This run uses the ASAP7 PDK with modified .lib files. The gates' delay, capacitance and power values were changed, so the results differ from those of the original ASAP7. The other PDK files (.lef, .gds, wire RC) are unchanged.

<file path="src/rtl/boot_loader.sv">
// Copies a block of words from storage into instruction memory (2 cycles/word) with the CPU stalled, then optionally hands fetch over from BIOS.
// Optional running checksum of copied words when BOOT_LOADER_CHECKSUM_EN is defined.
module boot_loader #(
  parameter int ADDR_WIDTH = 26,
  parameter int LEN_WIDTH  = 16
) (
  input  logic                  clock,
  input  logic                  reset,
  input  logic                  start,
  input  logic                  handoff,
  input  logic [ADDR_WIDTH-1:0] src_base,
  input  logic [ADDR_WIDTH-1:0] dst_base,
  input  logic [LEN_WIDTH-1:0]  length,
  output logic                  src_rd,
  output logic [ADDR_WIDTH-1:0] src_addr,
  input  logic [31:0]           src_data,
  output logic                  dst_we,
  output logic [ADDR_WIDTH-1:0] dst_addr,
  output logic [31:0]           dst_data,
  output logic                  busy,
  output logic                  done,
  output logic                  cpu_stall,
  output logic                  sel_bios,
  output logic [31:0]           checksum
);

  typedef enum logic [1:0] {IDLE, READ, WRITE, FINISH} state_t;

  state_t                state_q;
  logic [ADDR_WIDTH-1:0] src_addr_q, dst_ptr_q, dst_addr_q;
  logic [LEN_WIDTH-1:0]  remain_q;
  logic [31:0]           dst_data_q;
  logic                  handoff_q, src_rd_q, dst_we_q, busy_q, done_q, sel_bios_q;

  logic [ADDR_WIDTH-1:0] src_ptr_d, dst_ptr_d;
  logic [LEN_WIDTH-1:0]  remain_d;

  // src_addr_q doubles as the source pointer; dst_addr_q is kept apart so it holds between writes.
  assign src_ptr_d = src_addr_q + ADDR_WIDTH'(1);
  assign dst_ptr_d = dst_ptr_q + ADDR_WIDTH'(1);
  assign remain_d  = remain_q - LEN_WIDTH'(1);

  always_ff @(posedge clock or posedge reset) begin
    if (reset) begin
      state_q    <= IDLE;
      src_addr_q <= '0;
      dst_ptr_q  <= '0;
      dst_addr_q <= '0;
      dst_data_q <= '0;
      remain_q   <= '0;
      handoff_q  <= 1'b0;
      src_rd_q   <= 1'b0;
      dst_we_q   <= 1'b0;
      busy_q     <= 1'b0;
      done_q     <= 1'b0;
      sel_bios_q <= 1'b1;
    end else begin
      case (state_q)
        IDLE: begin
          if (start) begin
            handoff_q  <= handoff;
            src_addr_q <= src_base;
            dst_ptr_q  <= dst_base;
            remain_q   <= length;
            busy_q     <= 1'b1;
            if (length == '0) begin
              state_q <= FINISH;
              done_q  <= 1'b1;
              if (handoff) sel_bios_q <= 1'b0;
            end else begin
              state_q  <= READ;
              src_rd_q <= 1'b1;
            end
          end
        end
        READ: begin
          src_rd_q   <= 1'b0;
          dst_we_q   <= 1'b1;
          dst_addr_q <= dst_ptr_q;
          state_q    <= WRITE;
        end
        WRITE: begin
          dst_we_q   <= 1'b0;
          dst_data_q <= src_data;
          src_addr_q <= src_ptr_d;
          dst_ptr_q  <= dst_ptr_d;
          remain_q   <= remain_d;
          if (remain_d != '0) begin
            state_q  <= READ;
            src_rd_q <= 1'b1;
          end else begin
            state_q <= FINISH;
            done_q  <= 1'b1;
            if (handoff_q) sel_bios_q <= 1'b0;
          end
        end
        FINISH: begin
          done_q  <= 1'b0;
          busy_q  <= 1'b0;
          state_q <= IDLE;
        end
        default: state_q <= IDLE;
      endcase
    end
  end

  assign src_rd    = src_rd_q;
  assign src_addr  = src_addr_q;
  assign dst_we    = dst_we_q;
  assign dst_addr  = dst_addr_q;
  // Read data only arrives in the WRITE cycle, so it is forwarded straight through while writing.
  assign dst_data  = dst_we_q ? src_data : dst_data_q;
  assign busy      = busy_q;
  assign cpu_stall = busy_q;
  assign done      = done_q;
  assign sel_bios  = sel_bios_q;

`ifdef BOOT_LOADER_CHECKSUM_EN
  logic [31:0] checksum_q;

  always_ff @(posedge clock or posedge reset) begin
    if (reset) begin
      checksum_q <= '0;
    end else if (state_q == IDLE && start) begin
      checksum_q <= '0;
    end else if (dst_we_q) begin
      checksum_q <= checksum_q + src_data;
    end
  end

  assign checksum = checksum_q;
`else
  assign checksum = '0;
`endif

endmodule

</file>
<file path="config.mk">
export PLATFORM = asap7
export DESIGN_NAME = boot_loader
export DESIGN_NICKNAME = d
export VERILOG_FILES = /design/src/rtl/boot_loader.sv
export SDC_FILE = /design/constraint.sdc
export NUM_CORES = 1
export LEC_CHECK = 0
export ABC_AREA = 1
export BUFFER_PORTS_ARGS = -buffer_cell BUFx2_ASAP7_75t_R
export CAP_MARGIN = 20
export CORE_ASPECT_RATIO = 1.1
export CORE_UTILIZATION = 36
export CORNER = TC
export CTS_CLUSTER_SIZE = 16
export DETAILED_ROUTE_END_ITERATION = 6
export HOLD_SLACK_MARGIN = 2.0
export PLACE_DENSITY = 0.54
export SYNTH_ARGS = -nofsm -noshare
export SYNTH_HDL_FRONTEND = slang
export SYNTH_SLANG_ARGS = --single-unit
export TC_NLDM_LIB_FILES = /design/modified/asap7sc7p5t_AO_RVT_TT_nldm_211120.lib /design/modified/asap7sc7p5t_INVBUF_RVT_TT_nldm_220122.lib /design/modified/asap7sc7p5t_OA_RVT_TT_nldm_211120.lib /design/modified/asap7sc7p5t_SIMPLE_RVT_TT_nldm_211120.lib /design/modified/asap7sc7p5t_SEQ_RVT_TT_nldm_220123.lib
</file>
<file path="constraint.sdc">
# times in ps, capacitances in fF
create_clock -name clock -period 820 [get_ports clock]
set_input_delay 164 -clock clock [delete_from_list [all_inputs] [get_ports clock]]
set_output_delay 164 -clock clock [all_outputs]
set_load 2 [all_outputs]
</file>
<file path="asap7_excerpts/config.mk">
# Some lines of asap7/config.mk
# The design's config.mk overrides what is set with ?=.
export DONT_USE_CELLS          = *x1p*_ASAP7* *xp*_ASAP7*
export DONT_USE_CELLS          += SDF* ICG*
export IO_PLACER_H             ?= M4
export IO_PLACER_V             ?= M5
export PLACE_DENSITY ?= 0.60
export MIN_ROUTING_LAYER       ?= M2
export MIN_CLK_ROUTING_LAYER   ?= M4
export MAX_ROUTING_LAYER       ?= M7
</file>
<file path="asap7_excerpts/tech.lef">
# Some lines of asap7/lef/asap7_tech_1x_201209.lef
LAYER M1
  TYPE ROUTING ;
  DIRECTION VERTICAL ;
  PITCH 0.036 ;
  WIDTH 0.018 ;
END M1
LAYER M2
  TYPE ROUTING ;
  DIRECTION HORIZONTAL ;
  WIDTH 0.018 ;
  PITCH 0.045 0.036 ;
END M2
LAYER M3
  TYPE ROUTING ;
  DIRECTION VERTICAL ;
  PITCH 0.036 ;
  WIDTH 0.018 ;
END M3
LAYER M4
  TYPE ROUTING ;
  DIRECTION HORIZONTAL ;
  PITCH 0.048 ;
  WIDTH 0.024 ;
END M4
LAYER M5
  TYPE ROUTING ;
  DIRECTION VERTICAL ;
  PITCH 0.048 ;
  WIDTH 0.024 ;
END M5
LAYER M6
  TYPE ROUTING ;
  DIRECTION HORIZONTAL ;
  PITCH 0.064 ;
  WIDTH 0.032 ;
END M6
LAYER M7
  TYPE ROUTING ;
  DIRECTION VERTICAL ;
  PITCH 0.064 ;
  WIDTH 0.032 ;
  TYPE ROUTING ;
  DIRECTION VERTICAL ;
END M7
# Some lines of asap7/lef/asap7sc7p5t_28_R_1x_220121a.lef
SITE asap7sc7p5t
  CLASS CORE ;
  SIZE 0.054 BY 0.270 ;
END asap7sc7p5t
</file>
<file path="asap7_excerpts/setRC.tcl">
# Some lines of asap7/setRC.tcl
# Resistance in kohm and capacitance in fF, per um of wire. Final timing uses extracted values instead.
set_layer_rc -layer M2 -resistance 4.62311E-02 -capacitance 1.84542E-01
set_layer_rc -layer M3 -resistance 3.63251E-02 -capacitance 1.53955E-01
set_layer_rc -layer M4 -resistance 2.03083E-02 -capacitance 1.89434E-01
set_layer_rc -layer M5 -resistance 1.93005E-02 -capacitance 1.71593E-01
set_layer_rc -layer M6 -resistance 1.18619E-02 -capacitance 1.76146E-01
set_layer_rc -layer M7 -resistance 1.25311E-02 -capacitance 1.47030E-01
set_wire_rc -signal -resistance 3.23151E-02 -capacitance 1.73323E-01
set_wire_rc -clock -resistance 5.13971E-02 -capacitance 1.44549E-01
</file>
<file path="asap7_excerpts/modified/cells.lib">
/* modified .lib: these are not the original PDK's values */
/* An excerpt, not the whole library; the values are the modified ones that the flow read. Cells:
   for some kinds of gate, the type with the most instances after synthesis of run 1. Some cells of
   the worst setup path after synthesis of run 1 are included. Delay tables are given for some arcs
   of that path, cut to the rows and columns near its slews and loads. Of an arc's conditions, only
   those that set its delay on the path are kept. The other tables are samples, cut to their first
   index points. All files have the units and conditions of the first. Everything else is left out.
   */
/* /design/modified/asap7sc7p5t_AO_RVT_TT_nldm_211120.lib (modified) */
library (asap7sc7p5t_AO_RVT_TT_nldm_211120) {
  delay_model : table_lookup;
  capacitive_load_unit (1,ff);
  leakage_power_unit : "1pW";
  time_unit : "1ps";
  voltage_unit : "1V";
  input_threshold_pct_fall : 50;
  input_threshold_pct_rise : 50;
  nom_voltage : 0.7;
  output_threshold_pct_fall : 50;
  output_threshold_pct_rise : 50;
  slew_lower_threshold_pct_fall : 10;
  slew_lower_threshold_pct_rise : 10;
  slew_upper_threshold_pct_fall : 90;
  slew_upper_threshold_pct_rise : 90;
  lu_table_template (delay_template_7x7_x1) {
    variable_1 : input_net_transition;
    variable_2 : total_output_net_capacitance;
  }
  power_lut_template (power_template_7x7_x1) {
    variable_1 : input_transition_time;
    variable_2 : total_output_net_capacitance;
  }
  cell (AO21x1_ASAP7_75t_R) {
    area : 0.08748;
    leakage_power () {
      value : 84.9331;
    }
    pin (Y) {
      direction : output;
      function : "(A1 * A2) + (B)";
      max_capacitance : 46.08;
      internal_power () {
        related_pin : "B";
        when : "(!A1 * !A2)";
        rise_power (power_template_7x7_x1) {
          index_1 ("5, 10, 20");
          index_2 ("0.72, 1.44");
          values ( \
            "0.104104, 0.10828", \
            "0.0998194, 0.103759", \
            "0.0956211, 0.0989415" \
          );
        }
      }
    }
    pin (A1) {
      direction : input;
      capacitance : 0.683911;
    }
    pin (A2) {
      direction : input;
      capacitance : 0.701125;
    }
    pin (B) {
      direction : input;
      capacitance : 0.702007;
    }
  }
  cell (AOI21x1_ASAP7_75t_R) {
    area : 0.11664;
    pin (Y) {
      direction : output;
      function : "(!A1 * !B) + (!A2 * !B)";
      max_capacitance : 23.04;
      timing () {
        related_pin : "A2";
        timing_sense : negative_unate;
        timing_type : combinational;
        cell_rise (delay_template_7x7_x1) {
          index_1 ("10, 20");
          index_2 ("0.36, 0.72");
          values ( \
            "10.205, 11.6247", \
            "12.4691, 14.1163" \
          );
        }
      }
    }
    pin (A1) {
      direction : input;
      capacitance : 1.3684;
    }
    pin (A2) {
      direction : input;
      capacitance : 1.18485;
    }
    pin (B) {
      direction : input;
      capacitance : 1.39528;
    }
  }
}
/* /design/modified/asap7sc7p5t_INVBUF_RVT_TT_nldm_220122.lib (modified) */
library (asap7sc7p5t_INVBUF_RVT_TT_nldm_211120) {
  lu_table_template (delay_template_7x7_x1) {
    variable_1 : input_net_transition;
    variable_2 : total_output_net_capacitance;
  }
  cell (BUFx2_ASAP7_75t_R) {
    area : 0.0729;
    leakage_power () {
      value : 148.704;
    }
    pin (Y) {
      direction : output;
      function : "A";
      max_capacitance : 92.16;
      timing () {
        related_pin : "A";
        timing_sense : positive_unate;
        timing_type : combinational;
        cell_rise (delay_template_7x7_x1) {
          index_1 ("5, 10, 20");
          index_2 ("1.44, 2.88, 5.76");
          values ( \
            "17.8247, 21.3145, 27.6032", \
            "19.6957, 23.1122, 29.5161", \
            "23.096, 26.5356, 32.7965" \
          );
        }
      }
    }
    pin (A) {
      direction : input;
      capacitance : 0.635792;
    }
  }
  cell (INVx1_ASAP7_75t_R) {
    area : 0.04374;
    leakage_power () {
      value : 35.8112;
    }
    pin (Y) {
      direction : output;
      function : "!A";
      max_capacitance : 46.08;
      timing () {
        related_pin : "A";
        timing_sense : negative_unate;
        timing_type : combinational;
        cell_rise (delay_template_7x7_x1) {
          index_1 ("5, 10, 20");
          index_2 ("0.72, 1.44");
          values ( \
            "6.42365, 9.15236", \
            "8.0904, 10.8028", \
            "10.7817, 14.1998" \
          );
        }
      }
    }
    pin (A) {
      direction : input;
      capacitance : 0.557935;
    }
  }
}
/* /design/modified/asap7sc7p5t_OA_RVT_TT_nldm_211120.lib (modified) */
library (asap7sc7p5t_OA_RVT_TT_nldm_211120) {
  lu_table_template (delay_template_7x7_x1) {
    variable_1 : input_net_transition;
    variable_2 : total_output_net_capacitance;
  }
  cell (OAI21x1_ASAP7_75t_R) {
    area : 0.11664;
    leakage_power () {
      value : 168.102;
    }
    pin (Y) {
      direction : output;
      function : "(!A1 * !A2) + (!B)";
      max_capacitance : 46.08;
      timing () {
        related_pin : "A1";
        timing_sense : negative_unate;
        timing_type : combinational;
        cell_rise (delay_template_7x7_x1) {
          index_1 ("5, 10");
          index_2 ("0.72, 1.44");
          values ( \
            "12.2946, 15.6859", \
            "14.0998, 17.5251" \
          );
        }
      }
    }
    pin (A1) {
      direction : input;
      capacitance : 1.04566;
    }
    pin (A2) {
      direction : input;
      capacitance : 0.895347;
    }
    pin (B) {
      direction : input;
      capacitance : 1.17565;
    }
  }
}
/* /design/modified/asap7sc7p5t_SIMPLE_RVT_TT_nldm_211120.lib (modified) */
library (asap7sc7p5t_SIMPLE_RVT_TT_nldm_211120) {
  lu_table_template (delay_template_7x7_x1) {
    variable_1 : input_net_transition;
    variable_2 : total_output_net_capacitance;
  }
  power_lut_template (power_template_7x7_x1) {
    variable_1 : input_transition_time;
    variable_2 : total_output_net_capacitance;
  }
  cell (AND3x1_ASAP7_75t_R) {
    area : 0.08748;
    leakage_power () {
      value : 98.7448;
    }
    pin (Y) {
      direction : output;
      function : "(A * B * C)";
      max_capacitance : 46.08;
      timing () {
        related_pin : "A";
        timing_sense : positive_unate;
        timing_type : combinational;
        cell_rise (delay_template_7x7_x1) {
          index_1 ("5, 10");
          index_2 ("0.72, 1.44");
          values ( \
            "29.3503, 34.4187", \
            "31.0867, 36.2185" \
          );
        }
      }
    }
    pin (A) {
      direction : input;
      capacitance : 0.725399;
    }
    pin (B) {
      direction : input;
      capacitance : 0.680208;
    }
    pin (C) {
      direction : input;
      capacitance : 0.679317;
    }
  }
  cell (NAND2x1_ASAP7_75t_R) {
    area : 0.08748;
    leakage_power () {
      value : 77.5502;
    }
    pin (Y) {
      direction : output;
      function : "(!A) + (!B)";
      max_capacitance : 46.08;
      timing () {
        related_pin : "B";
        timing_sense : negative_unate;
        timing_type : combinational;
        cell_rise (delay_template_7x7_x1) {
          index_1 ("10, 20, 40");
          index_2 ("1.44, 2.88, 5.76");
          values ( \
            "15.4073, 22.2795, 35.7929", \
            "19.6325, 26.5023, 39.956", \
            "26.3394, 34.9669, 48.925" \
          );
        }
        cell_fall (delay_template_7x7_x1) {
          index_1 ("10, 20, 40");
          index_2 ("0.72, 1.44");
          values ( \
            "9.52816, 12.0212", \
            "11.9525, 15.3373", \
            "15.0973, 19.7721" \
          );
        }
      }
    }
    pin (A) {
      direction : input;
      capacitance : 0.891165;
    }
    pin (B) {
      direction : input;
      capacitance : 0.891298;
    }
  }
  cell (NOR2x1_ASAP7_75t_R) {
    area : 0.08748;
    leakage_power () {
      value : 79.6009;
    }
    pin (Y) {
      direction : output;
      function : "(!A * !B)";
      max_capacitance : 46.08;
      timing () {
        related_pin : "A";
        timing_sense : negative_unate;
        timing_type : combinational;
        cell_fall (delay_template_7x7_x1) {
          index_1 ("20, 40, 80");
          index_2 ("0.72, 1.44, 2.88");
          values ( \
            "12.2949, 14.7841, 19.1675", \
            "16.2983, 19.7909, 25.2585", \
            "22.0378, 26.4676, 34.0186" \
          );
        }
      }
      internal_power () {
        related_pin : "B";
        rise_power (power_template_7x7_x1) {
          index_1 ("5, 10");
          index_2 ("0.72, 1.44");
          values ( \
            "0.248608, 0.253481", \
            "0.240727, 0.248224" \
          );
        }
      }
    }
    pin (A) {
      direction : input;
      capacitance : 1.13154;
    }
    pin (B) {
      direction : input;
      capacitance : 1.14941;
    }
  }
  cell (OR3x1_ASAP7_75t_R) {
    area : 0.08748;
    leakage_power () {
      value : 125.459;
    }
    pin (Y) {
      direction : output;
      function : "(A) + (B) + (C)";
      max_capacitance : 46.08;
      timing () {
        related_pin : "A";
        timing_sense : positive_unate;
        timing_type : combinational;
        cell_rise (delay_template_7x7_x1) {
          index_1 ("5, 10, 20");
          index_2 ("0.72, 1.44");
          values ( \
            "19.824, 24.3838", \
            "22.3208, 26.872", \
            "26.6045, 31.1668" \
          );
        }
      }
    }
    pin (A) {
      direction : input;
      capacitance : 0.697981;
    }
    pin (B) {
      direction : input;
      capacitance : 0.652613;
    }
    pin (C) {
      direction : input;
      capacitance : 0.652951;
    }
  }
  cell (TIEHIx1_ASAP7_75t_R) {
    area : 0.04374;
    leakage_power () {
      value : 0.587478;
    }
    pin (H) {
      direction : output;
      function : "1";
    }
  }
  cell (XNOR2x2_ASAP7_75t_R) {
    area : 0.16038;
    pin (Y) {
      direction : output;
      function : "(A * B) + (!A * !B)";
      max_capacitance : 92.16;
      timing () {
        related_pin : "B";
        timing_sense : negative_unate;
        timing_type : combinational;
        when : "!A";
        cell_rise (delay_template_7x7_x1) {
          index_1 ("10, 20");
          index_2 ("1.44, 2.88, 5.76");
          values ( \
            "35.9823, 39.9515, 47.2211", \
            "39.5939, 43.5932, 50.8644" \
          );
        }
      }
    }
    pin (A) {
      direction : input;
      capacitance : 0.807304;
    }
    pin (B) {
      direction : input;
      capacitance : 0.780489;
    }
  }
  cell (XOR2x2_ASAP7_75t_R) {
    area : 0.16038;
    leakage_power () {
      value : 320.655;
    }
    pin (Y) {
      direction : output;
      function : "(A * !B) + (!A * B)";
      max_capacitance : 92.16;
    }
    pin (A) {
      direction : input;
      capacitance : 0.764295;
    }
    pin (B) {
      direction : input;
      capacitance : 0.806786;
    }
  }
}
/* /design/modified/asap7sc7p5t_SEQ_RVT_TT_nldm_220123.lib (modified) */
library (asap7sc7p5t_SEQ_RVT_TT_nldm_220123) {
  lu_table_template (delay_template_7x7) {
    variable_1 : input_net_transition;
    variable_2 : total_output_net_capacitance;
  }
  power_lut_template (passive_power_template_7x1) {
    variable_1 : input_transition_time;
  }
  cell (DFFASRHQNx1_ASAP7_75t_R) {
    area : 0.37908;
    leakage_power () {
      value : 201.988;
    }
    pin (QN) {
      direction : output;
      function : "IQN";
      max_capacitance : 46.08;
      timing () {
        related_pin : "CLK";
        timing_sense : non_unate;
        timing_type : rising_edge;
        cell_fall (delay_template_7x7) {
          index_1 ("5, 10");
          index_2 ("1.44, 2.88, 5.76");
          values ( \
            "78.4796, 90.7417, 108.871", \
            "80.8082, 93.0763, 111.206" \
          );
        }
      }
    }
    pin (CLK) {
      direction : input;
      capacitance : 0.444383;
      internal_power () {
        when : "(!D * !RESETN * !SETN * !QN)";
        rise_power (passive_power_template_7x1) {
          index_1 ("5, 10");
          values ( \
            "0.341778, 0.338058" \
          );
        }
      }
    }
    pin (D) {
      direction : input;
      capacitance : 0.539212;
    }
    pin (RESETN) {
      direction : input;
      capacitance : 0.710198;
    }
    pin (SETN) {
      direction : input;
      capacitance : 1.03627;
    }
    ff (IQN,IQNN) {
      clear : "!SETN";
      clocked_on : "CLK";
      next_state : "!D";
      preset : "!RESETN";
    }
  }
}
</file>
The following results are with the modified .lib, not the original.
Yosys cells after proc, flatten, opt, wreduce, memory -nomap -nowiden
Index checks and enable logic that the tools add are counted.
{"block": "totals", "reg_bits": 134, "out_inout_bits": 122}
{"block": "op_classes", "muxes": 28, "n_reduce_logical": 14, "eq_ne": 10, "n_addsub": 3}
{"op": "$pmux W26 S2", "count": 2}
{"op": "$add A26 B1 Y26 const B", "count": 2}
{"op": "$mux W26", "count": 2}
{"op": "$mux W32", "count": 1}
{"op": "$pmux W16 S2", "count": 1}
{"op": "$logic_not A16 Y1", "count": 1}
{"op": "$mux W16", "count": 1}
{"op": "$reduce_bool A16 Y1", "count": 1}
{"op": "$sub A16 B1 Y16 const B", "count": 1}
{"op": "$ne A2 B2 Y1 const B", "count": 7}
{"op": "$mux W1", "count": 12}
{"op": "$pmux W2 S4", "count": 1}
{"op": "$reduce_and A4 Y1", "count": 2}
{"op": "$mux W2", "count": 3}
{"op": "$pmux W1 S2", "count": 3}
{"op": "$pmux W1 S3", "count": 2}
{"op": "$reduce_and A2 Y1", "count": 3}
{"op": "$reduce_and A6 Y1", "count": 1}
{"op": "$reduce_bool A2 Y1", "count": 3}
{"op": "$reduce_bool A3 Y1", "count": 2}
{"op": "$eq A2 B2 Y1 const B", "count": 2}
{"op": "$eq A2 B1 Y1 const B", "count": 1}
{"op": "$logic_not A2 Y1", "count": 1}

Longest topological paths before layout
Gate-level depths: netlist of run 1.
{"block": "depth", "word_depth": 4, "depth_mapped": 12, "mapped_depth_nobuf": 12}

Least setup slack after synthesis of run 1
No wires, ideal clock.
{"block": "synth_timing", "path_kind": "reg-to-reg", "startpoint": "register remain_q[0]", "endpoint": "register src_rd_q (netlist: src_rd)", "path_buffers": 0, "path_slack_ps": 414.8, "setup_ps": 36.0, "t_arrival_ps": 369.1, "path_stages_with_launch": 12, "period_less_slack_ps": 405.2, "cell_sequence": "DFFASRHQNx1 > NAND2x2 > NOR2x1 > NAND2x1 > NOR2x1 > XNOR2x2 > NOR2x1 > NAND2x1 > NOR2x1 > NAND2x1 > NAND2x1 > AOI21x1"}
{"block": "synth_between", "elab_chain_cells": 4}
{"element": "start, declared", "line": "31", "source": "logic [LEN_WIDTH-1:0] remain_q;"}
{"element": "start signal, assigned", "line": "64", "source": "remain_q <= length;"}
{"element": "start signal, assigned", "line": "87", "source": "remain_q <= remain_d;"}
{"element": "$sub A16 B1 Y16", "line": "41", "source": "assign remain_d = remain_q - LEN_WIDTH'(1);"}
{"element": "$reduce_bool A16 Y1", "line": "88", "source": "if (remain_d != '0) begin"}
{"element": "$ne A2 B2 Y1 (no source line)"}
{"element": "$reduce_and A4 Y1 (no source line)"}
{"element": "end signal, assigned", "line": "52", "source": "src_rd_q <= 1'b0;"}
{"element": "end signal, assigned", "line": "72", "source": "src_rd_q <= 1'b1;"}
{"element": "end signal, assigned", "line": "90", "source": "src_rd_q <= 1'b1;"}
{"element": "end, declared", "line": "33", "source": "logic handoff_q, src_rd_q, dst_we_q, busy_q, done_q, sel_bios_q;"}
No other way between the ends.
A chain may end at the register's enable or synchronous reset.

Final worst setup path of run 1
{"block": "layout_timing", "startpoint": "register dst_we_q (netlist: dst_we)", "endpoint": "output port dst_data[5]"}
{"block": "layout_between", "elab_chain_cells": 1}
{"element": "start, declared", "line": "33"}
{"element": "start signal, assigned", "line": "53", "source": "dst_we_q <= 1'b0;"}
{"element": "start signal, assigned", "line": "78", "source": "dst_we_q <= 1'b1;"}
{"element": "start signal, assigned", "line": "83", "source": "dst_we_q <= 1'b0;"}
{"element": "$mux W32", "line": "112", "source": "assign dst_data = dst_we_q ? src_data : dst_data_q;"}
{"element": "end, declared", "line": "19", "source": "output logic [31:0] dst_data,"}
No other way between the ends.

The excerpt's cells in the synthesized netlist of run 1
{"cell_type": "NOR2x1", "count": 166, "area_um2": 14.522}
{"cell_type": "INVx1", "count": 137, "area_um2": 5.992}
{"cell_type": "DFFASRHQNx1", "count": 134, "area_um2": 50.797}
{"cell_type": "AO21x1", "count": 132, "area_um2": 11.547}
{"cell_type": "BUFx2", "count": 73, "area_um2": 5.322}
{"cell_type": "NAND2x1", "count": 67, "area_um2": 5.861}
{"cell_type": "OAI21x1", "count": 55, "area_um2": 6.415}
{"cell_type": "AOI21x1", "count": 39, "area_um2": 4.549}
{"cell_type": "OR3x1", "count": 10, "area_um2": 0.875}
{"cell_type": "XOR2x2", "count": 9, "area_um2": 1.443}
{"cell_type": "AND3x1", "count": 9, "area_um2": 0.787}
{"cell_type": "XNOR2x2", "count": 3, "area_um2": 0.481}
{"cell_type": "TIEHIx1", "count": 1, "area_um2": 0.044}
{"cell_type": "types not in the excerpt (25)", "count": 143, "area_um2": 18.138}
{"cell_type": "total", "count": 978, "area_um2": 126.773}

Worst setup path after synthesis of run 1, arc by arc
No wires, ideal clock.
{"block": "synth_path_start", "path_kind": "reg-to-reg", "launch_clock_arrival_ps": 0.0}
{"cell_type": "DFFASRHQNx1", "pins": "CLK to QN", "edges": "rise to fall", "in_slew_ps": 0.0, "output_load_fF": 5.64, "arc_delay_ps": 105.8, "out_arrival_ps": 105.8}
{"cell_type": "NAND2x2", "pins": "A to Y", "edges": "fall to rise", "in_slew_ps": 75.2, "output_load_fF": 4.01, "arc_delay_ps": 43.3, "out_arrival_ps": 149.1}
{"cell_type": "NOR2x1", "pins": "B to Y", "edges": "rise to fall", "in_slew_ps": 46.5, "output_load_fF": 3.50, "arc_delay_ps": 27.0, "out_arrival_ps": 176.0}
{"cell_type": "NAND2x1", "pins": "B to Y", "edges": "fall to rise", "in_slew_ps": 30.8, "output_load_fF": 3.58, "arc_delay_ps": 34.4, "out_arrival_ps": 210.5}
{"cell_type": "NOR2x1", "pins": "A to Y", "edges": "rise to fall", "in_slew_ps": 45.4, "output_load_fF": 0.69, "arc_delay_ps": 16.9, "out_arrival_ps": 227.4}
{"cell_type": "XNOR2x2", "pins": "B to Y", "edges": "fall to rise", "in_slew_ps": 16.6, "output_load_fF": 2.24, "arc_delay_ps": 40.6, "out_arrival_ps": 268.0}
{"cell_type": "NOR2x1", "pins": "A to Y", "edges": "rise to fall", "in_slew_ps": 20.0, "output_load_fF": 1.42, "arc_delay_ps": 14.7, "out_arrival_ps": 282.7}
{"cell_type": "NAND2x1", "pins": "A to Y", "edges": "fall to rise", "in_slew_ps": 15.4, "output_load_fF": 2.04, "arc_delay_ps": 22.9, "out_arrival_ps": 305.5}
{"cell_type": "NOR2x1", "pins": "B to Y", "edges": "rise to fall", "in_slew_ps": 29.9, "output_load_fF": 0.89, "arc_delay_ps": 12.9, "out_arrival_ps": 318.5}
{"cell_type": "NAND2x1", "pins": "B to Y", "edges": "fall to rise", "in_slew_ps": 14.8, "output_load_fF": 2.07, "arc_delay_ps": 20.5, "out_arrival_ps": 338.9}
{"cell_type": "NAND2x1", "pins": "B to Y", "edges": "rise to fall", "in_slew_ps": 34.4, "output_load_fF": 1.18, "arc_delay_ps": 17.0, "out_arrival_ps": 355.9}
{"cell_type": "AOI21x1", "pins": "A2 to Y", "edges": "fall to rise", "in_slew_ps": 19.7, "output_load_fF": 0.54, "arc_delay_ps": 13.2, "out_arrival_ps": 369.1}
{"block": "synth_path_end", "t_arrival_ps": 369.1, "required_time_ps": 784.0, "path_slack_ps": 414.8}

The following results are with the modified .lib, not the original.
==> metrics.txt, run 1 <==
Synth async-reset ratio 100%; via count roughly 9100; post-synthesis sequential area ratio about two fifths; VDD IR max about 3.1 mV; Longest Clk Path Bufs 2; dpl cells around 1400; YS warnings 1; R2R setup slack 359 ps; Max-slew headroom between 20% and 30%; Post-CTS Setup Bufs 0; vias per cell between 6 and 7; layout net count 1386; root buf cell BUFx4; global-route wire length before repair 4.44 mm; dpl ws approximately 350 ps; Crit path largest cell delay between 80 and 90 ps; Cell variety after synth 38; vias in the first global route ~8600; Max Freq roughly 1.7 GHz; CP cell instances INVx2 > BUFx3 > NOR2x1 > AO21x1 > BUFx2; worst setup margin ~250 ps; Main synth FF type DFFASRHQNx1; Hold Crit Class flip-flop to flip-flop; Tmin final between 500 and 600 ps; crit end category output pin; worst hold slack 77.7 ps; Slew Viols, Final 0; skew final approximately 7.3 ps; layout overhead on the synthesized area 20.1%; die width ~20 um; Slew @ Worst Pin approximately 240 ps; io pins 226; CTS buffer count 17; RSZ-0062 raised after global routing false; Seq cells post-synth 134; Max FO, Critical Path 36; DRT iter0 DRCs 180; Mapped Cells between 900 and 1000; CTS tree built; Post-Route Setup TNS 0 ps; Mapped Area roughly 130 sq um; Routability Congestion 0.533; clock sinks 134; max-cap viol count 0; Starting Density 36.6%; DRT Pass-1 Iters 4; # hold bufs at CTS 0; crit share post-route 70.0%; startpoint types flip-flop; Critical Path RT ~660 ps; # H-tree levels 4; Avg Inst Size Synth about 0.13 sq um; Die ar. between 400 and 500 sq um; share of layout cells above drive strength 1 between 20 and 25%; row count 72; wire length per cell about 2.0 um; largest net degree at the start of global routing 84; crit-path leading delay family buffers and inverters; post-route insts no fill between 1000 and 1500; Die Ht 21.7 um; Resized cells post-CTS 0; Residual DRC 0; CP Buf/Inv Count 3; CP Class flip-flop to output pin; clock insertion delay at the later pin of the skew report ~95 ps; total core area about 350 sq um; antenna-violating nets left 0; input/output buffers about 190; clock slew at reported path FFs about 16 ps; DRT Wirelength about 2.8 mm; Overall Power about 1.5 mW; Crit-path slowest cell BUFx3; crit path DAT 410 ps; status finished clean; # diodes 0; Hold Fails Final Rpt 0; LEAKAGE between 80 and 90 nW; Total GRT Usage around 8.0%; dpl hpwl around 2.1 mm; grt ovf 0; Power Density ~10000 nW/um^2; final setup vio count 0
[through the flow]
| step | utilization (%) | instance area [sq um] |
|---|---|---|
| 2_1_floorplan | - | 134 |
| 3_3_place_gp | 42.5 | 147 |
| 3_5_place_dp | 42.5 | 147 |
| 4_1_cts | 43.9 | 152 |
| 5_1_grt | 43.9 | 152 |
| 6_report | 43.9 | 152 |
[cells by family (layout without fill, tap and decap cells)]
kind of cell | Yosys count | after routing | synth area share (%)
compound gates | 307 | 307 | 25.6
flops | 134 | 134 | 40.1
buf+inv | 226 | 378 | 9.98
simple gates | 296 | 296 | 22.6
other cells | 2 | 166 | 0.0690
xor+xnor | 13 | 13 | 1.66
[sequential cells by signal, indices dropped and copies added (netlist names)]
signal / count
done: 1
dst_data_q: 32
state_q: 2
busy: 1
sel_bios: 1
handoff_q: 1
remain_q: 16
src_rd: 1
dst_we: 1
dst_addr: 26
dst_ptr_q: 26
src_addr: 26
[Yosys cell counts, types with 10 or more instances]
cell | n | area [sq um]
AO21x1 | 132 | 11.5
OR3x1 | 10 | 0.875
OAI22x1 | 13 | 1.90
BUFx2 | 73 | 5.32
NOR2x1 | 166 | 14.5
NAND2x1 | 67 | 5.86
OAI21x1 | 55 | 6.42
OA21x2 | 29 | 2.96
OA211x2 | 10 | 1.17
DFFASRHQNx1 | 134 | 50.8
AOI21x1 | 39 | 4.55
INVx1 | 137 | 5.99
AO22x1 | 15 | 1.97
[final timing paths]
path                             from              to  depth (start not counted)
min in group asynchronous       reset  dst_data_q[24]                          2
max in group asynchronous       reset        sel_bios                          3
max                            dst_we     dst_data[5]                          5
min reg2reg                  sel_bios        sel_bios                          1
max reg2reg                state_q[1]    dst_addr[18]                          7
min                          sel_bios        sel_bios                          1
[cell type report]
| type | count | area (sq um) |
|---|---|---|
| clock buffers | 25 | 4.62 |
| clock inverters | 6 | 0.423 |
| fillers | 1910 | 194 |
| inverters | 145 | 6.58 |
| multi-input cells | 616 | 63.2 |
| flip-flops and latches | 134 | 50.8 |
| well taps | 144 | 4.20 |
| tie cells | 166 | 7.26 |
| repair buffers | 202 | 15.1 |
[placed cells by master, fill, tap and decap left out, types with 4 or more instances in the layout]
master / n
NAND2x2: 6
NOR3x1: 9
BUFx3: 5
AO22x1: 15
OAI21x1: 55
OA211x2: 10
OA21x2: 29
NAND2x1: 67
AND3x1: 9
INVx1: 136
OR3x1: 10
AOI22x1: 5
TIEHIx1: 134
AO21x1: 132
NOR2x2: 5
NAND3x1: 8
INVx3: 4
AOI21x1: 39
OAI22x1: 13
DFFASRHQNx1: 134
NOR2x1: 166
BUFx2: 193
BUFx6f: 9
AO32x1: 6
XOR2x2: 9
TIELOx1: 32
BUFx10: 16
AND4x1: 6
AND2x2: 6
INVx2: 8
[worst reg2reg max path, stage delays in order, from the launching register on]
cell         delay (ps)
DFFASRHQNx1          89
BUFx3                48
INVx2                17
BUFx3                82
NOR2x1               51
BUFx3                77
NOR2x1               50
AO21x1               21
[power by group]
part	switching (mW)	internal, mW	leakage (nW)	total, mW
Combinational	0.443	0.333	60.6	0.777
Clock	0.0788	0.141	7.68	0.219
Sequential	0.0963	0.430	16.3	0.527
[metal layers]
metal	vias up	wire, um	track usage, %
M7	-	0	0
M4	102	257	2.87
M5	2	95	2.21
M2	4996	1170	18.8
M6	0	0	0
M3	436	1330	15.6
M1	3572	-	-
Power figures use the tool's default switching activity.
==> run 2: changes to the inputs <==
==> constraint.sdc (replaced) <==
# times in ps, capacitances in fF
create_clock -name clock -period 531 [get_ports clock]
set_input_delay 106.2 -clock clock [delete_from_list [all_inputs] [get_ports clock]]
set_output_delay 106.2 -clock clock [all_outputs]
set_load 2 [all_outputs]
The following results are with the modified .lib, not the original.
==> metrics.txt, run 2 (synthesized netlist as in run 1, its figures left out) <==
r2r worst-path depth 11; # H-tree levels 4; input/output buffers around 190; Post-Route Setup TNS 0 ps; clock slew at reported path FFs approximately 16 ps; Tmin final 474 ps; VDD IR max about 5 mV; Longest Clk Path Bufs 2; Hold Path Sink dst_data_q[5]; Die Ht ~22 um; clock sinks 134; root buf cell BUFx4; grt ovf 0; most common cell after layout, fill and taps aside BUFx2; Max-slew headroom between 30% and 40%; crit share post-route between 80% and 90%; end of the worst register-to-register path src_rd; CP Buf/Inv Count 3; status finished clean; RSZ-0062 raised after global routing false; vias in the first global route 8538; M3 routed WL ~1.3 mm; via count approximately 9200; fin util 44.1%; leading cell types in the layout, fill and taps excluded BUFx2, NOR2x1, INVx1; share of layout cells above drive strength 1 between 20% and 30%; Largest register FFs 32; DRT Wirelength between 2 and 3 mm; Top reg by flops dst_data_q; io pins between 200 and 250; Power Density around 16000 nW/um^2; crit-path leading delay family buffers and inverters; Crit path largest cell delay around 79 ps; Critical Path RT about 420 ps; Total GRT Usage 8.14%; Max Freq around 2.1 GHz; dpl hpwl 2.07 mm; wire length per cell 1.99 um; worst setup margin between 50 and 60 ps; crit end category output pin; LEAKAGE around 86 nW; vias per cell roughly 6.4; DRT iter0 DRCs 220; CP Class flip-flop to output pin; DRT M2 WL around 1.2 mm; clock insertion delay at the later pin of the skew report approximately 94 ps; CTS tree built; Resized cells post-CTS 0; DRT Pass-1 Iters 4; WHS Path Cells 2; row count between 70 and 80; CTS buffer count 17; RR Startpoint remain_q[0]; Crit-path slowest cell DFFASRHQNx1; antenna-violating nets left 0; Slew Viols, Final 0; worst hold slack just under 30 ps; max-cap viol count 0; Hold Crit Class input port to flip-flop; crit path DAT around 370 ps; # hold bufs at CTS 0; Residual DRC 0; global-route wire length before repair ~4.5 mm; R2R setup slack approximately 95 ps; M4 WL 262 um; startpoint types flip-flop; Max FO, Critical Path 34; Routability Congestion ~0.53; layout overhead on the synthesized area 20.6%; Post-CTS Setup Bufs 0; total core area around 350 sq um; Slew @ Worst Pin between 200 and 250 ps; # diodes 0; HP Start src_data[5]; Hold Fails Final Rpt 0; largest net degree at the start of global routing 93; final setup vio count 0; die width a little under 20 um; Starting Density 36.6%; skew final 7.05 ps; layout net count ~1400; CP cell instances INVx2 > BUFx6f > NOR2x1 > AO21x1 > BUFx2; dpl ws roughly 100 ps; Die ar. roughly 430 sq um
[run 2: worst max-delay path by stage]
stage,startpoint,endpoint,slack (ps),depth (start not counted)
floorplan,remain_q[0],src_rd,126,11
global placement,state_q[0],src_addr[9],106,8
detailed placement,state_q[0],src_addr[9],98,8
CTS,dst_we,dst_data[3],57,5
global route,dst_we,dst_data[2],41,5
finish,dst_we,dst_data[3],57,5
[run 2: per-stage QoR]
step                total power [mW]  cell area [sq um]  std cells
finish                          2.37                153       1444
global route                    2.47                153       1444
CTS                             2.39                153       1444
detailed placement              2.04                148       1413
global placement                2.03                148       1413
floorplan                       1.81                134       1142
[run 2: worst register-to-register path: cells and delay by family, from the launching register on]
kind / cells / stage delay (ps)
XOR/XNOR: 1 / 41
AND/OR/NAND/NOR: 9 / 234
AO/OA/AOI/OAI: 1 / 15
flip-flops: 1 / 116
[run 2: final cells by class]
cell class	count	area [sq um]
tie	166	7.26
inverter	145	6.58
fill	1867	193
clock buffer	27	4.91
multi-input combinational	616	63.2
clock inverter	4	0.292
sequential	134	50.8
tap	144	4.20
timing repair buffer	208	15.7
[run 2: routing by layer]
layer  part of all wire [%]  GRT usage [%]
M2                       41           19.4
M3                       47           15.6
M4                      9.1           2.51
M5                      3.3           2.49
M6                        0              0
M7                        0              0
[run 2: power breakdown]
group	internal (mW)	leakage [nW]	total [mW]	switching, mW
sequential	0.665	16.3	0.814	0.150
combinational	0.522	61.5	1.21	0.686
clock	0.227	8.04	0.350	0.122
==> run 3: changes to the inputs <==
--- a/config.mk
+++ b/config.mk
@@ -6,16 +6,17 @@
 export NUM_CORES = 1
 export LEC_CHECK = 0
 export ABC_AREA = 1
-export BUFFER_PORTS_ARGS = -buffer_cell BUFx2_ASAP7_75t_R
 export CAP_MARGIN = 20
 export CORE_ASPECT_RATIO = 1.1
 export CORE_UTILIZATION = 36
 export CORNER = TC
 export CTS_CLUSTER_SIZE = 16
 export DETAILED_ROUTE_END_ITERATION = 6
+export DONT_BUFFER_PORTS = 1
 export HOLD_SLACK_MARGIN = 2.0
-export PLACE_DENSITY = 0.54
+export PLACE_DENSITY = 0.49
 export SYNTH_ARGS = -nofsm -noshare
 export SYNTH_HDL_FRONTEND = slang
 export SYNTH_SLANG_ARGS = --single-unit
 export TC_NLDM_LIB_FILES = /design/modified/asap7sc7p5t_AO_RVT_TT_nldm_211120.lib /design/modified/asap7sc7p5t_INVBUF_RVT_TT_nldm_220122.lib /design/modified/asap7sc7p5t_OA_RVT_TT_nldm_211120.lib /design/modified/asap7sc7p5t_SIMPLE_RVT_TT_nldm_211120.lib /design/modified/asap7sc7p5t_SEQ_RVT_TT_nldm_220123.lib
+export TNS_END_PERCENT = 50
The following results are with the modified .lib, not the original.
==> metrics.txt, run 3 (synthesized netlist as in run 1, its figures left out) <==
status finished clean; Max FO, Critical Path 39; Residual DRC 0; DRT Pass-1 Iters 4; dpl hpwl approximately 2 mm; DRT Wirelength between 2 and 3 mm; Hold Crit Class input port to asynchronous set/reset pin; Overall Power 2.24 mW; Tmin final around 470 ps; Routability Congestion about 0.54; root buf cell BUFx4; CP cell instances INVx2 > BUFx6f > NOR2x1 > AO21x1; Slew Viols, Final 0; Die Ht between 20 and 25 um; R2R setup slack 86 ps; leading cell types in the layout, fill and taps excluded NOR2x1, INVx1, DFFASRHQNx1, TIEHIx1, AO21x1; row count 72; LEAKAGE 72.8 nW; DRT iter0 DRCs 169; Crit-path slowest cell DFFASRHQNx1; global-route wire length before repair 4.38 mm; Max-slew headroom 28.1%; vias per cell 6.81; Total GRT Usage under 10%; vias in the first global route 7896; crit-path leading delay family buffers and inverters; crit end category output pin; Top reg by flops dst_data_q; largest net degree at the start of global routing 93; input/output buffers 0; Post-Route Setup TNS 0 ps; layout overhead on the synthesized area 10.3%; skew final 6.74 ps; CTS tree built; crit path DAT roughly 360 ps; clock slew at reported path FFs between 15 and 20 ps; wire length per cell around 2.3 um; layout net count ~1200; most common cell after layout, fill and taps aside NOR2x1; Resized cells post-CTS 0; antenna-violating nets left 0; clock sinks ~130; io pins about 230; Power Density ~16000 nW/um^2; grt ovf 0; CTS buffer count 17; total core area 346 sq um; Hold Fails Final Rpt 0; final setup vio count 0; CP Buf/Inv Count 2; max-cap viol count 0; Longest Clk Path Bufs 2; # diodes 0; CP Class flip-flop to output pin; RSZ-0062 raised after global routing false; Largest register FFs 32; Max Freq 2.13 GHz; Critical Path RT 425 ps; startpoint types flip-flop; # H-tree levels 4; Starting Density 36.6%; Slew @ Worst Pin about 230 ps; via count about 8500; VDD IR max 4.61 mV; share of layout cells above drive strength 1 a little under an eighth; Die ar. 431 sq um; crit share post-route between 80% and 90%; clock insertion delay at the later pin of the skew report about 95 ps; Crit path largest cell delay roughly 79 ps; die width 19.9 um
-- run 3: metrics by stage --
step	util (%)	hold WS [ps]	instances	setup WS, ps	instance area, sq um
CTS	40.3	3.10	1252	54.9	140
global placement	38.6	74.7	1218	92.3	134
floorplan	-	71.2	1142	126	134
detailed placement	38.8	74.5	1220	95.8	134
finish	40.4	7.99	1254	60.5	140
global route	40.4	2.18	1254	39.0	140
-- run 3: path summary, 6_finish.rpt --
path,cells after the start,from,endpoint
worst max-delay path,4,dst_we,dst_data[2]
min in group clock,1,src_data[4],dst_data_q[4]
max in group asynchronous,4,reset,dst_addr[24]
worst max register to register,8,state_q[0],src_addr[9]
worst min register to register,1,sel_bios,sel_bios
worst min-delay path,2,reset,dst_data_q[1]
-- run 3: power by group --
group | switching [mW] | internal [mW]
sequential | 0.149 | 0.664
clock | 0.124 | 0.230
combinational | 0.654 | 0.421
-- run 3: final cells by class --
class / count / area, sq um
Clock buffer: 27 / 4.94
Clock inverter: 5 / 0.335
Fill cell: 1834 / 207
Inverter: 145 / 6.58
Multi-Input combinational cell: 616 / 63.2
Sequential cell: 134 / 50.8
Tap cell: 144 / 4.20
Tie cell: 166 / 7.26
Timing Repair Buffer: 17 / 2.51
-- run 3: repair_timing --
action                                  in CTS  in global routing
hold buffers                                 0                  2
hold endpoints to repair                     0                  2
setup buffers                                0                  0
endpoints found under the setup margin       0                  0
-- run 3: per-layer routing --
| metal | share of wire, % | track usage [%] | wire, um |
|---|---|---|---|
| M7 | 0 | 0 | 0 |
| M6 | 0 | 0 | 0 |
| M5 | 5.7 | 3.58 | 165 |
| M4 | 11 | 3.54 | 316 |
| M3 | 44 | 14.7 | 1260 |
| M2 | 40 | 18.3 | 1140 |
